<file path="config.mk">
export PLATFORM = ihp-sg13g2
export DESIGN_NAME = set_host_ctrl
export DESIGN_NICKNAME = d
export VERILOG_FILES = /design/src/rtl/set_pkg.sv /design/src/rtl/set_req_fifo.sv /design/src/rtl/set_host_ctrl.sv
export SDC_FILE = /design/constraint.sdc
export NUM_CORES = 1
export LEC_CHECK = 0
export BUFFER_PORTS_ARGS = -buffer_cell sg13g2_buf_2
export CORE_UTILIZATION = 45
export DETAILED_ROUTE_END_ITERATION = 8
export GPL_ROUTABILITY_DRIVEN = 0
export PLACE_DENSITY_LB_ADDON = 0.3
export REMOVE_ABC_BUFFERS = 1
export SETUP_SLACK_MARGIN = 0.5
export SYNTH_ARGS = -nofsm -noshare
export SYNTH_HDL_FRONTEND = slang
export SYNTH_HIERARCHICAL = 1
export SYNTH_SLANG_ARGS = --single-unit
</file>
<file path="constraint.sdc">
create_clock -name clk -period 1.48 [get_ports clk]
set_clock_uncertainty 0.15 [all_clocks]
set_input_delay 0.222 -clock clk [delete_from_list [all_inputs] [get_ports clk]]
set_output_delay 0.222 -clock clk [all_outputs]
set_load 0.02 [all_outputs]
</file>
<file path="src/rtl/set_pkg.sv">
// Shared constants, widths and FSM encoding for the SET host controller.
package set_pkg;

    localparam logic [1:0] MODE_A   = 2'd0;
    localparam logic [1:0] MODE_AB  = 2'd1;
    localparam logic [1:0] MODE_XOR = 2'd2;
    localparam logic [1:0] MODE_3   = 2'd3;

    localparam int CENTRAL_W = 24;
    localparam int RADIUS_W  = 12;
    localparam int CAND_W    = 8;

    localparam logic [CAND_W-1:0] TIMEOUT_CODE = 8'hFF;

    typedef enum logic [2:0] {
        IDLE,
        ISSUE,
        ARM,
        WAIT,
        HOLD
    } state_t;

endpackage

</file>
<file path="src/rtl/set_req_fifo.sv">
// Synchronous request FIFO with registered full/empty flags and an occupancy count.
module set_req_fifo #(
    parameter int WIDTH = 42,
    parameter int DEPTH = 4
) (
    input  logic                   clk,
    input  logic                   rst,
    input  logic                   push,
    input  logic                   pop,
    input  logic [WIDTH-1:0]       wdata,
    output logic [WIDTH-1:0]       rdata,
    output logic [$clog2(DEPTH):0] count,
    output logic                   full,
    output logic                   empty
);

    localparam int PW = $clog2(DEPTH);
    localparam int CW = PW + 1;
    localparam logic [CW-1:0] FULL_COUNT = CW'(DEPTH);

    logic [WIDTH-1:0] mem [DEPTH];
    logic [PW-1:0]    wr_ptr;
    logic [PW-1:0]    rd_ptr;
    logic             do_push;
    logic             do_pop;
    logic [CW-1:0]    count_next;

    assign do_push    = push && !full;
    assign do_pop     = pop && (count != '0);
    assign count_next = count + CW'(do_push) - CW'(do_pop);
    assign rdata      = mem[rd_ptr];

    // full tracks the next count so no overflow push slips through; empty
    // follows the current count, so a fresh entry is seen one cycle later
    always_ff @(posedge clk or posedge rst) begin
        if (rst) begin
            wr_ptr <= '0;
            rd_ptr <= '0;
            count  <= '0;
            full   <= 1'b0;
            empty  <= 1'b1;
        end else begin
            if (do_push) wr_ptr <= wr_ptr + 1'b1;
            if (do_pop)  rd_ptr <= rd_ptr + 1'b1;
            count <= count_next;
            full  <= (count_next == FULL_COUNT);
            empty <= (count == '0);
        end
    end

    always_ff @(posedge clk) begin
        if (do_push) mem[wr_ptr] <= wdata;
    end

endmodule

</file>
<file path="src/rtl/set_host_ctrl.sv">
// Buffered job initiator for the SET engine: queues jobs, issues one at a time, returns tagged results.
// Optional macro SET_TIMEOUT_EN adds a WAIT-state watchdog that posts a timeout result.
module set_host_ctrl
    import set_pkg::*;
#(
    parameter int DEPTH   = 4,
    parameter int TAG_W   = 4,
    parameter int TIMEOUT = 1023
) (
    input  logic                 clk,
    input  logic                 rst,
    input  logic                 req_valid,
    output logic                 req_ready,
    input  logic [CENTRAL_W-1:0] req_central,
    input  logic [RADIUS_W-1:0]  req_radius,
    input  logic [1:0]           req_mode,
    input  logic [TAG_W-1:0]     req_tag,
    output logic                 set_en,
    output logic [CENTRAL_W-1:0] set_central,
    output logic [RADIUS_W-1:0]  set_radius,
    output logic [1:0]           set_mode,
    input  logic                 set_busy,
    input  logic                 set_valid,
    input  logic [CAND_W-1:0]    set_candidate,
    output logic                 res_valid,
    input  logic                 res_ready,
    output logic [CAND_W-1:0]    res_candidate,
    output logic [TAG_W-1:0]     res_tag,
    output logic                 res_timeout
);

    localparam int ENTRY_W = CENTRAL_W + RADIUS_W + 2 + TAG_W;

    state_t                 state;
    state_t                 state_next;
    logic [ENTRY_W-1:0]     head;
    logic [$clog2(DEPTH):0] fifo_count;
    logic                   fifo_full;
    logic                   fifo_empty;
    logic                   head_ok;
    logic                   pop;
    logic                   expired;
    logic [TAG_W-1:0]       job_tag;

    set_req_fifo #(
        .WIDTH (ENTRY_W),
        .DEPTH (DEPTH)
    ) u_fifo (
        .clk   (clk),
        .rst   (rst),
        .push  (req_valid),
        .pop   (pop),
        .wdata ({req_central, req_radius, req_mode, req_tag}),
        .rdata (head),
        .count (fifo_count),
        .full  (fifo_full),
        .empty (fifo_empty)
    );

    assign req_ready = !fifo_full;
    assign head_ok   = !fifo_empty && (fifo_count != '0);
    assign set_en    = (state == ISSUE);

`ifdef SET_TIMEOUT_EN
    localparam int TMR_W = $clog2(TIMEOUT + 1);
    logic [TMR_W-1:0] timer;

    always_ff @(posedge clk or posedge rst) begin
        if (rst) begin
            timer <= '0;
        end else if (state == ISSUE) begin
            timer <= '0;
        end else if (state == WAIT) begin
            timer <= timer + 1'b1;
        end
    end

    assign expired = (state == WAIT) && (timer == TMR_W'(TIMEOUT - 1));

    // A real result in the expiry cycle wins over the timeout
    always_ff @(posedge clk or posedge rst) begin
        if (rst) begin
            res_timeout <= 1'b0;
        end else if ((state == WAIT) && (set_valid || expired)) begin
            res_timeout <= !set_valid;
        end
    end
`else
    assign expired     = 1'b0;
    assign res_timeout = 1'b0;
`endif

    always_comb begin
        state_next = state;
        pop        = 1'b0;
        case (state)
            IDLE: begin
                if (head_ok && !set_busy && !res_valid) begin
                    pop        = 1'b1;
                    state_next = ISSUE;
                end
            end
            ISSUE:   state_next = ARM;
            ARM:     state_next = WAIT;
            WAIT:    if (set_valid || expired) state_next = HOLD;
            HOLD:    if (!set_busy) state_next = IDLE;
            default: state_next = IDLE;
        endcase
    end

    always_ff @(posedge clk or posedge rst) begin
        if (rst) state <= IDLE;
        else     state <= state_next;
    end

    // Operands are presented only for the ISSUE cycle and zero otherwise
    always_ff @(posedge clk or posedge rst) begin
        if (rst) begin
            set_central <= '0;
            set_radius  <= '0;
            set_mode    <= '0;
            job_tag     <= '0;
        end else if (pop) begin
            {set_central, set_radius, set_mode, job_tag} <= head;
        end else if (state == ISSUE) begin
            set_central <= '0;
            set_radius  <= '0;
            set_mode    <= '0;
        end
    end

    always_ff @(posedge clk or posedge rst) begin
        if (rst) begin
            res_valid     <= 1'b0;
            res_candidate <= '0;
            res_tag       <= '0;
        end else if ((state == WAIT) && (set_valid || expired)) begin
            res_valid     <= 1'b1;
            res_candidate <= set_valid ? set_candidate : TIMEOUT_CODE;
            res_tag       <= job_tag;
        end else if (res_valid && res_ready) begin
            res_valid <= 1'b0;
        end
    end

endmodule
</file>
==> flow_summary.ini, run 1 <==
[setup_path]
end_kind = register
critPathMostFrequentCell = inv_2
cp_max_fo = 3
critPathSlowestCell = dfrbpq_1
crit_chain = inv_2, nor3_2, nand4_1, buf_1, inv_2, nor2b_2, o21ai_1, nand2_1, xnor2_1
start_kind = register
cpPeakStageDelay_ns = 0.17
cp.arrival_ns = 1.27
required_ns = 1.49
worstSetupPathType = reg -> reg

[route]
drt_iter0_drc = 304
wl_mm = 35.1
via_per_inst = 5.61
vias = 6528
wire_per_inst_microns = 30.2
dr.pass1.iters = 4
post-route-drc-count = 0
ant_nets = 0

[sta]
finalCriticalPeriod_ns = 1.26
tightest_slew_ns = 0.240
rsz0062_at_grt = yes
period_share = 0.854
setup_violations = 0
drv_fanout = 0
max_freq_ghz = 0.792
final-hold-violation-count = 0
hold-worst-slack_ns = 0.0752
final-max-slew-violation-count = 0
tns_ns = 0
maxSlewHeadroom = 0.904

[die]
rows = 54
core-area_sq_um = 42300
design.die.area_sq_um = 58900
start_util = 0.459
top_level_ports = 110
die_w_microns = 243
fp.dieH_microns = 243
nWellTaps = 0

[global_route]
track_usage = 0.0765
antenna_found_initial = 0
grt_max_degree = 9
grt_remaining_overflow = 0
grt_pass1_wl_mm = 52.0
grt_pass1_vias = 7095

[power]
power-per-cell-area_nw_per_um2 = 1090
power.total_mw = 29.3
ir_worst_vdd_uv = 14000
total_leakage_power_nw = 1260

[yosys]
synth.avg_cell_area_sq_um = 28.1
ys_seq_area_frac = 0.593
synth_cells = 690
yosys_warnings = 4
syn-cell-area_sq_um = 19400
synth_seq_cells = 235
ys.flop_type = dfrbpq_1
ys_types = 31

[cts]
clock_path_buffers = 3
cts.htree.levels = 3
cts.sinks = 235
cts_root_buffer = buf_8
path_clk_slew_ns = 0.03
numCtsBuffers = 39
clock_latency_ns = 0.29
tritoncts = built

[placement]
portBuffers = 108
hpwlAfterDp_mm = 23.7
postPlaceCellArea_sq_um = 21400

[layout]
diodes = 0
seqCellArea_sq_um = 11600
num-nets-final = 1218
n_fill_cell = 1846
drive_gt1_frac = 0.278
multi_input_area_sq_um = 6560
area_growth_pct = 38.4
postLayoutCellArea_sq_um = 26900

[min_path]
min_path_type = in -> reg

[run]
maxCapViolations = 0

[run_status]
status = completed
logic make-up (layout without fill, tap and decap cells):
logic type                count (synthesis)  after routing  synth area share
muxes                                   264            264             0.290
DFF                                     235            235             0.593
buffers and inverters                    97            403            0.0699
AOI/OAI and AO/OA                        45             45            0.0211
and+or+nand+nor                          42             42            0.0210
xor gates and xnor gates                  5              5           0.00374
other                                     2            169          0.000748
metrics by stage:
step	cells	worst slack [ns]	util
final	1163	0.217	0.635
after CTS	1135	0.219	0.612
after global routing	1163	0.130	0.635
after detailed placement	1002	0.0472	0.507
after global placement	1002	0.0711	0.507
after floorplan	807	-2.05	-
cell usage after synthesis, types with 6 or more instances:
master	instances	area [sq um]
a21oi_1	41	372
buf_1	11	79.8
buf_16	12	544
buf_2	6	54.4
buf_4	8	116
buf_8	13	307
dfrbpq_1	235	11500
inv_1	47	256
mux2_1	220	3990
mux4_1	42	1600
nand3_1	7	63.5
worst paths after layout:
kind	slack (ns)	from	end	depth (start not counted)
max in group asynchronous	0.67	rst	set_radius[6]	4
worst min-delay path	0.08	req_valid	u_fifo/wr_ptr[0]	3
worst max-delay path	0.22	u_fifo/empty	u_fifo/count[0]	9
worst max register to register	0.22	u_fifo/empty	u_fifo/count[0]	9
min in group asynchronous	0.17	rst	res_candidate[2]	2
worst min register to register	0.16	job_tag[2]	res_tag[2]	1
cell usage in the layout, fill, tap and decap left out, types with 5 or more instances in the layout:
cell type	count
a21oi_1	41
dfrbpq_1	180
mux4_1	42
buf_8	95
nand3_1	7
buf_16	63
dlygate4sd3_1	53
buf_2	86
mux2_1	220
nor3_2	5
inv_1	43
tiehi	168
xnor2_1	5
dfrbpq_2	55
buf_1	55
worst max-delay path, delay by kind of cell (launching register included):
family	cells	cell delay, ns
AOI/OAI and AO/OA	1	0.08
and+or+nand+nor	4	0.46
xor gates and xnor gates	1	0.09
buffers and inverters	3	0.19
DFF	1	0.17
cell type report:
type                    instances  area share
flip-flops and latches        235       0.432
multi-input cells             356       0.244
repair buffers                314       0.204
clock buffers                  42      0.0636
tie cells                     169      0.0457
inverters                      47     0.00979
power by group:
part	switching (mW)	internal [mW]	total, mW
Combinational	3.17	6.28	9.45
Sequential	1.25	13.0	14.2
Clock	1.89	3.68	5.57
sequential cells by signal, indices dropped and copies added (netlist names), 3 cells and up:
name and flops:
res_candidate 8, state 3, u_fifo/count 3, res_tag 4, set_radius 12, set_central 24
job_tag 4, u_fifo/mem 168
routing by layer:
metal | wire (microns) | part of all wire | global-route usage | vias to the layer above
Metal4 | 304 | 0.0087 | 0 | 0
Metal2 | 19700 | 0.56 | 0.189 | 2982
Metal1 | - | - | - | 3482
Metal3 | 15100 | 0.43 | 0.123 | 64
Metal5 | 0 | 0 | 0 | -
timing repair:
item	in CTS	in global routing
endpoints found under the hold margin	154	4
setup buffers	39	27
hold buffers	52	1
setup endpoints to repair	261	278
gates resized for setup	189	80
pin swaps	7	9
Note: power is estimated with default switching activity, not from simulation.
==> run 2: changes to the inputs <==
- BUFFER_PORTS_ARGS: -buffer_cell sg13g2_buf_2 -> -buffer_cell sg13g2_buf_1
- PLACE_DENSITY: default -> 0.77
- PLACE_DENSITY_LB_ADDON: 0.3 -> default
- clock period: 1.48 -> 1.5 ns (I/O delays scaled with it)
==> run 2 against run 1 <==
  * Critical path depth fell by 1
  * Die area stayed put
  * Via count shrank 2.3%
  * Count of clock-buffer cells in the layout is the same
  * First-iteration DRC count rose by 3.6%
  * Sequential share of layout area up 1.2 points
  * Worst hold slack worse by 0.057 ns
  * Combinational power decreased by 2%
  * Non-clock buffer count shrank 43
  * Fmax rose by 2.1%
==> flow_summary.ini, run 2 (synthesis gave the netlist of run 1 again) <==
[layout]
largest_register = u_fifo/mem
area_growth_pct = 34.2
final_cells = 1120
diodes = 0
post-route-util = 0.615
final_common_cell = mux2_1
drive_gt1_frac = 0.229
top_regs = u_fifo/mem: 168 flops, set_central: 24 flops, set_radius: 12 flops
layout_common_cells = 220 x mux2_1, 197 x dfrbpq_1, 168 x tiehi
largest_reg_flops = 168
num-nets-final = 1175

[setup_path]
critPathTopFamily = buffers and inverters
required_ns = 1.52
start_kind = register
critPathMostFrequentCell = buf_16
path_depth = 8
rr_worst_depth = 8
crit_chain = inv_2, nor3_2, nand4_1, buf_2, buf_8, buf_16, buf_16, mux2_1
cp.arrival_ns = 1.25
critPathSlowestCell = dfrbpq_1
cpPeakStageDelay_ns = 0.19
cp_max_fo = 8
end_kind = register
worstSetupPathType = reg -> reg
crit_buf_inv = 5

[route]
post-route-drc-count = 0
via_per_inst = 5.70
ant_nets = 0
wire_per_inst_microns = 31.3
metal4_wirelength_microns = 512
dr.pass1.iters = 4
metal2Wirelength_mm = 19.7
wl_metal3_mm = 14.9
wl_mm = 35.0
drt_iter0_drc = 315
vias = 6381

[sta]
finalCriticalPeriod_ns = 1.24
maxSlewHeadroom = 0.886
final-max-slew-violation-count = 0
tns_ns = 0
tightest_slew_ns = 0.287
final-hold-violation-count = 0
max_freq_ghz = 0.808
period_share = 0.825
rsz0062_at_grt = yes
setup_violations = 0
hold-worst-slack_ns = 0.0186
drv_fanout = 0

[cts]
clock_latency_ns = 0.29
path_clk_slew_ns = 0.03
cts_root_buffer = buf_8
cts.sinks = 235
cts.htree.levels = 3
clock_path_buffers = 3
tritoncts = built
numCtsBuffers = 39

[die]
die_w_microns = 243
nWellTaps = 0
core-area_sq_um = 42300
design.die.area_sq_um = 58900
rows = 54
start_util = 0.459
top_level_ports = 110
fp.dieH_microns = 243

[min_path]
min_path_type = in -> reg
min_path_cells = 2

[power]
ir_worst_vdd_uv = 11500
power-per-cell-area_nw_per_um2 = 1100
total_leakage_power_nw = 1300

[global_route]
grt_pass1_vias = 7127
track_usage = 0.0761
grt_pass1_wl_mm = 51.5
grt_remaining_overflow = 0
antenna_found_initial = 0
grt_max_degree = 9

[run_status]
status = completed

[placement]
hpwlAfterDp_mm = 23.5
portBuffers = 108
dp.cells = 1000

[run]
maxCapViolations = 0
==> run 2: cell count changes in the layout (fill, tap and decap cells not counted), sizes merged <==
cell / before / now
dlygate4sd3: 53 / 18
buf: 303 / 295
==> run 2: repair_timing <==
action | CTS | global route
hold endpoints to repair | 24 | 1
hold buffers | 15 | 3
endpoints found under the setup margin | 270 | 278
pin swaps | 12 | 6
resized for setup | 201 | 99
setup buffers | 44 | 16
==> run 2: area by class of cell <==
cell class                 instances  area (sq um)
inverter                          47           269
timing repair buffer             271          4680
sequential                       235         11600
multi-input combinational        356          6580
fill                            1851         16300
clock buffer                      42          1710
tie                              169          1230
==> run 2: worst register-to-register path: cells and delay by family (launching register included) <==
family                 cells  stage delay, ns
AND/OR/NAND/NOR            2            0.20
multiplexers               1            0.13
flip-flops                 1            0.19
buffers and inverters      5            0.46
==> run 2: report_power, final <==
| group | internal, mW | switching (mW) |
|---|---|---|
| combinational | 6.05 | 3.21 |
| sequential | 12.8 | 1.19 |
| clock | 3.63 | 1.83 |
==> run 2: worst paths after layout <==
| kind | from | end | slack, ns |
|---|---|---|---|
| min reg2reg | u_fifo/mem[0][8] | u_fifo/mem[0][8] | 0.16 |
| max in group asynchronous | rst | res_candidate[6] | 0.65 |
| min | req_radius[1] | u_fifo/mem[3][7] | 0.02 |
| min in group asynchronous | rst | u_fifo/full | 0.11 |
| max | u_fifo/empty | set_central[2] | 0.26 |
| max reg2reg | u_fifo/empty | set_central[2] | 0.26 |
==> run 2: routing by layer <==
layer	share of wire	track usage	vias to the layer above
Metal1	-	-	3390
Metal2	0.56	0.189	2906
Metal3	0.42	0.122	85
Metal4	0.015	0	0
Metal5	0	0	-
==> run 2: per-stage QoR <==
| stage | setup slack [ns] | area [sq um] | power [mW] |
|---|---|---|---|
| 2_1_floorplan | -2.03 | 19500 | 19.1 |
| 3_3_place_gp | 0.0785 | 21200 | 20.5 |
| 3_5_place_dp | 0.0199 | 21200 | 20.7 |
| 4_1_cts | 0.258 | 25000 | 27.8 |
| 5_1_grt | 0.187 | 26000 | 29.8 |
| 6_report | 0.262 | 26000 | 28.7 |
==> run 3: changes to the inputs <==
- PLACE_DENSITY: 0.77 -> 0.8
- clock period: 1.5 -> 1.07 ns (I/O delays scaled with it)
==> run 3 against run 2 <==
  * The flow now finishes with violations (hold timing, setup timing)
  * Critical endpoint is now u_fifo/mem[0][16]
  * Sequential share of layout area down 0.21 points
  * Count of clock-buffer cells in the layout unchanged
  * Fmax down 2.2%
  * Register-to-register slack worse by 0.46 ns
  * Via count down 0.33%
  * Non-clock buffer count up 23
  * Sequential power up 41%
  * Worst setup slack worse by 0.46 ns
  * Worst hold slack worse by 0.092 ns
  * Core utilization up 0.45 points
  * Clock power up 40%
  * Global-route usage up 0.16 points
==> flow_summary.ini, run 3 (synthesis gave the netlist of run 1 again) <==
[run]
maxCapViolations = 0

[global_route]
grt_pass1_wl_mm = 52.8
track_usage = 0.0777
grt_remaining_overflow = 0
grt_pass1_vias = 7096
grt_max_degree = 9
antenna_found_initial = 0

[cts]
clock_latency_ns = 0.29
cts.sinks = 235
cts.htree.levels = 3
tritoncts = built
clock_path_buffers = 3
path_clk_slew_ns = 0.03
numCtsBuffers = 39
cts_root_buffer = buf_8

[placement]
portBuffers = 108
postPlaceCellArea_sq_um = 22200
dp_slack_ns = -0.299
hpwlAfterDp_mm = 24.9

[sta]
period_share = 1.18
setup_violations = 233
final-max-slew-violation-count = 0
drv_fanout = 0
setup_ws_ns = -0.195
maxSlewHeadroom = 0.921
final-hold-violation-count = 173
hold-worst-slack_ns = -0.0735
tightest_slew_ns = 0.198
finalCriticalPeriod_ns = 1.27
rsz0062_at_grt = yes
max_freq_ghz = 0.790

[run_status]
failed_checks = hold timing, setup timing
status = finished with violations

[setup_path]
cp_max_fo = 6
required_ns = 1.09
start_kind = register
worstSetupPathType = reg -> reg
cp.arrival_ns = 1.28
end_kind = register

[layout]
largest_register = u_fifo/mem
num-nets-final = 1198
largest_reg_flops = 168
diodes = 0
layout_common_cells = 220 x mux2_1, 181 x dfrbpq_1, 168 x tiehi
post-route-util = 0.620
area_growth_pct = 35.2
postLayoutCellArea_sq_um = 26200
final_common_cell = mux2_1
drive_gt1_frac = 0.243
top_regs = u_fifo/mem: 168 flops, set_central: 24 flops, set_radius: 12 flops

[die]
rows = 54
top_level_ports = 110
nWellTaps = 0
die_w_microns = 243
fp.dieH_microns = 243
design.die.area_sq_um = 58900
core-area_sq_um = 42300
start_util = 0.459

[route]
via_per_inst = 5.56
dr.pass1.iters = 4
vias = 6360
wire_per_inst_microns = 30.5
drt_iter0_drc = 269
post-route-drc-count = 0
ant_nets = 0
wl_mm = 34.9

[min_path]
min_path_type = in -> reg

[power]
power.total_mw = 40.9
total_leakage_power_nw = 1300
power-per-cell-area_nw_per_um2 = 1560
ir_worst_vdd_uv = 18000
run 3: changes by cell type in the layout (fill, tap and decap cells not counted), sizes merged:
cell         previous run  this run
dlygate4sd3            18         0
buf                   295       336
run 3: worst paths after layout:
kind | to | slack (ns) | start | cells after the start
max in group asynchronous | set_radius[6] | 0.53 | rst | 4
worst min register to register | u_fifo/mem[1][28] | 0.16 | u_fifo/mem[1][28] | 1
worst max-delay path | u_fifo/mem[0][16] | -0.20 | u_fifo/full | 7
worst min-delay path | res_candidate[3] | -0.07 | set_candidate[3] | 2
min in group asynchronous | res_candidate[1] | -0.02 | rst | 2
worst max register to register | u_fifo/mem[0][16] | -0.20 | u_fifo/full | 7
run 3: where the power goes:
part | switching, mW | internal, mW
sequential | 1.68 | 18.0
clock | 2.55 | 5.09
combinational | 4.56 | 9.05
run 3: routing by layer:
metal / global-route usage / wire [microns] / vias to the layer above
Metal1: - / - / 3444
Metal2: 0.190 / 19400 / 2874
Metal3: 0.127 / 15300 / 42
Metal4: 0 / 188 / 0
Metal5: 0 / 0 / -
run 3: stage by stage:
stage               hold WS, ns  instances  TNS (ns)
floorplan                 0.121        807   -331.43
global placement          0.157       1028    -34.14
detailed placement        0.159       1028    -35.54
CTS                      -0.102       1109    -27.65
global route            -0.0993       1143    -47.60
finish                  -0.0735       1143    -31.74
run 3: what timing repair did:
item,CTS,global route
setup buffers,39,34
hold endpoints to repair,181,181
resized for setup,227,33
pin swaps,9,7
endpoints found under the setup margin,328,307
run 3: worst max-delay path, cell delays in order (launching register included):
cell and delay (ns):
dfrbpq_1 0.17, nand2b_2 0.14, buf_4 0.11, nor3_2 0.11, buf_2 0.13, buf_8 0.09, buf_8 0.08, mux2_1 0.16
run 3: final cells by class:
cell class | instances | area [sq um]
Fill cell | 1830 | 16100
Sequential cell | 235 | 11600
Multi-Input combinational cell | 356 | 6570
Timing Repair Buffer | 294 | 4850
Clock buffer | 42 | 1710
Tie cell | 169 | 1230
Inverter | 47 | 267
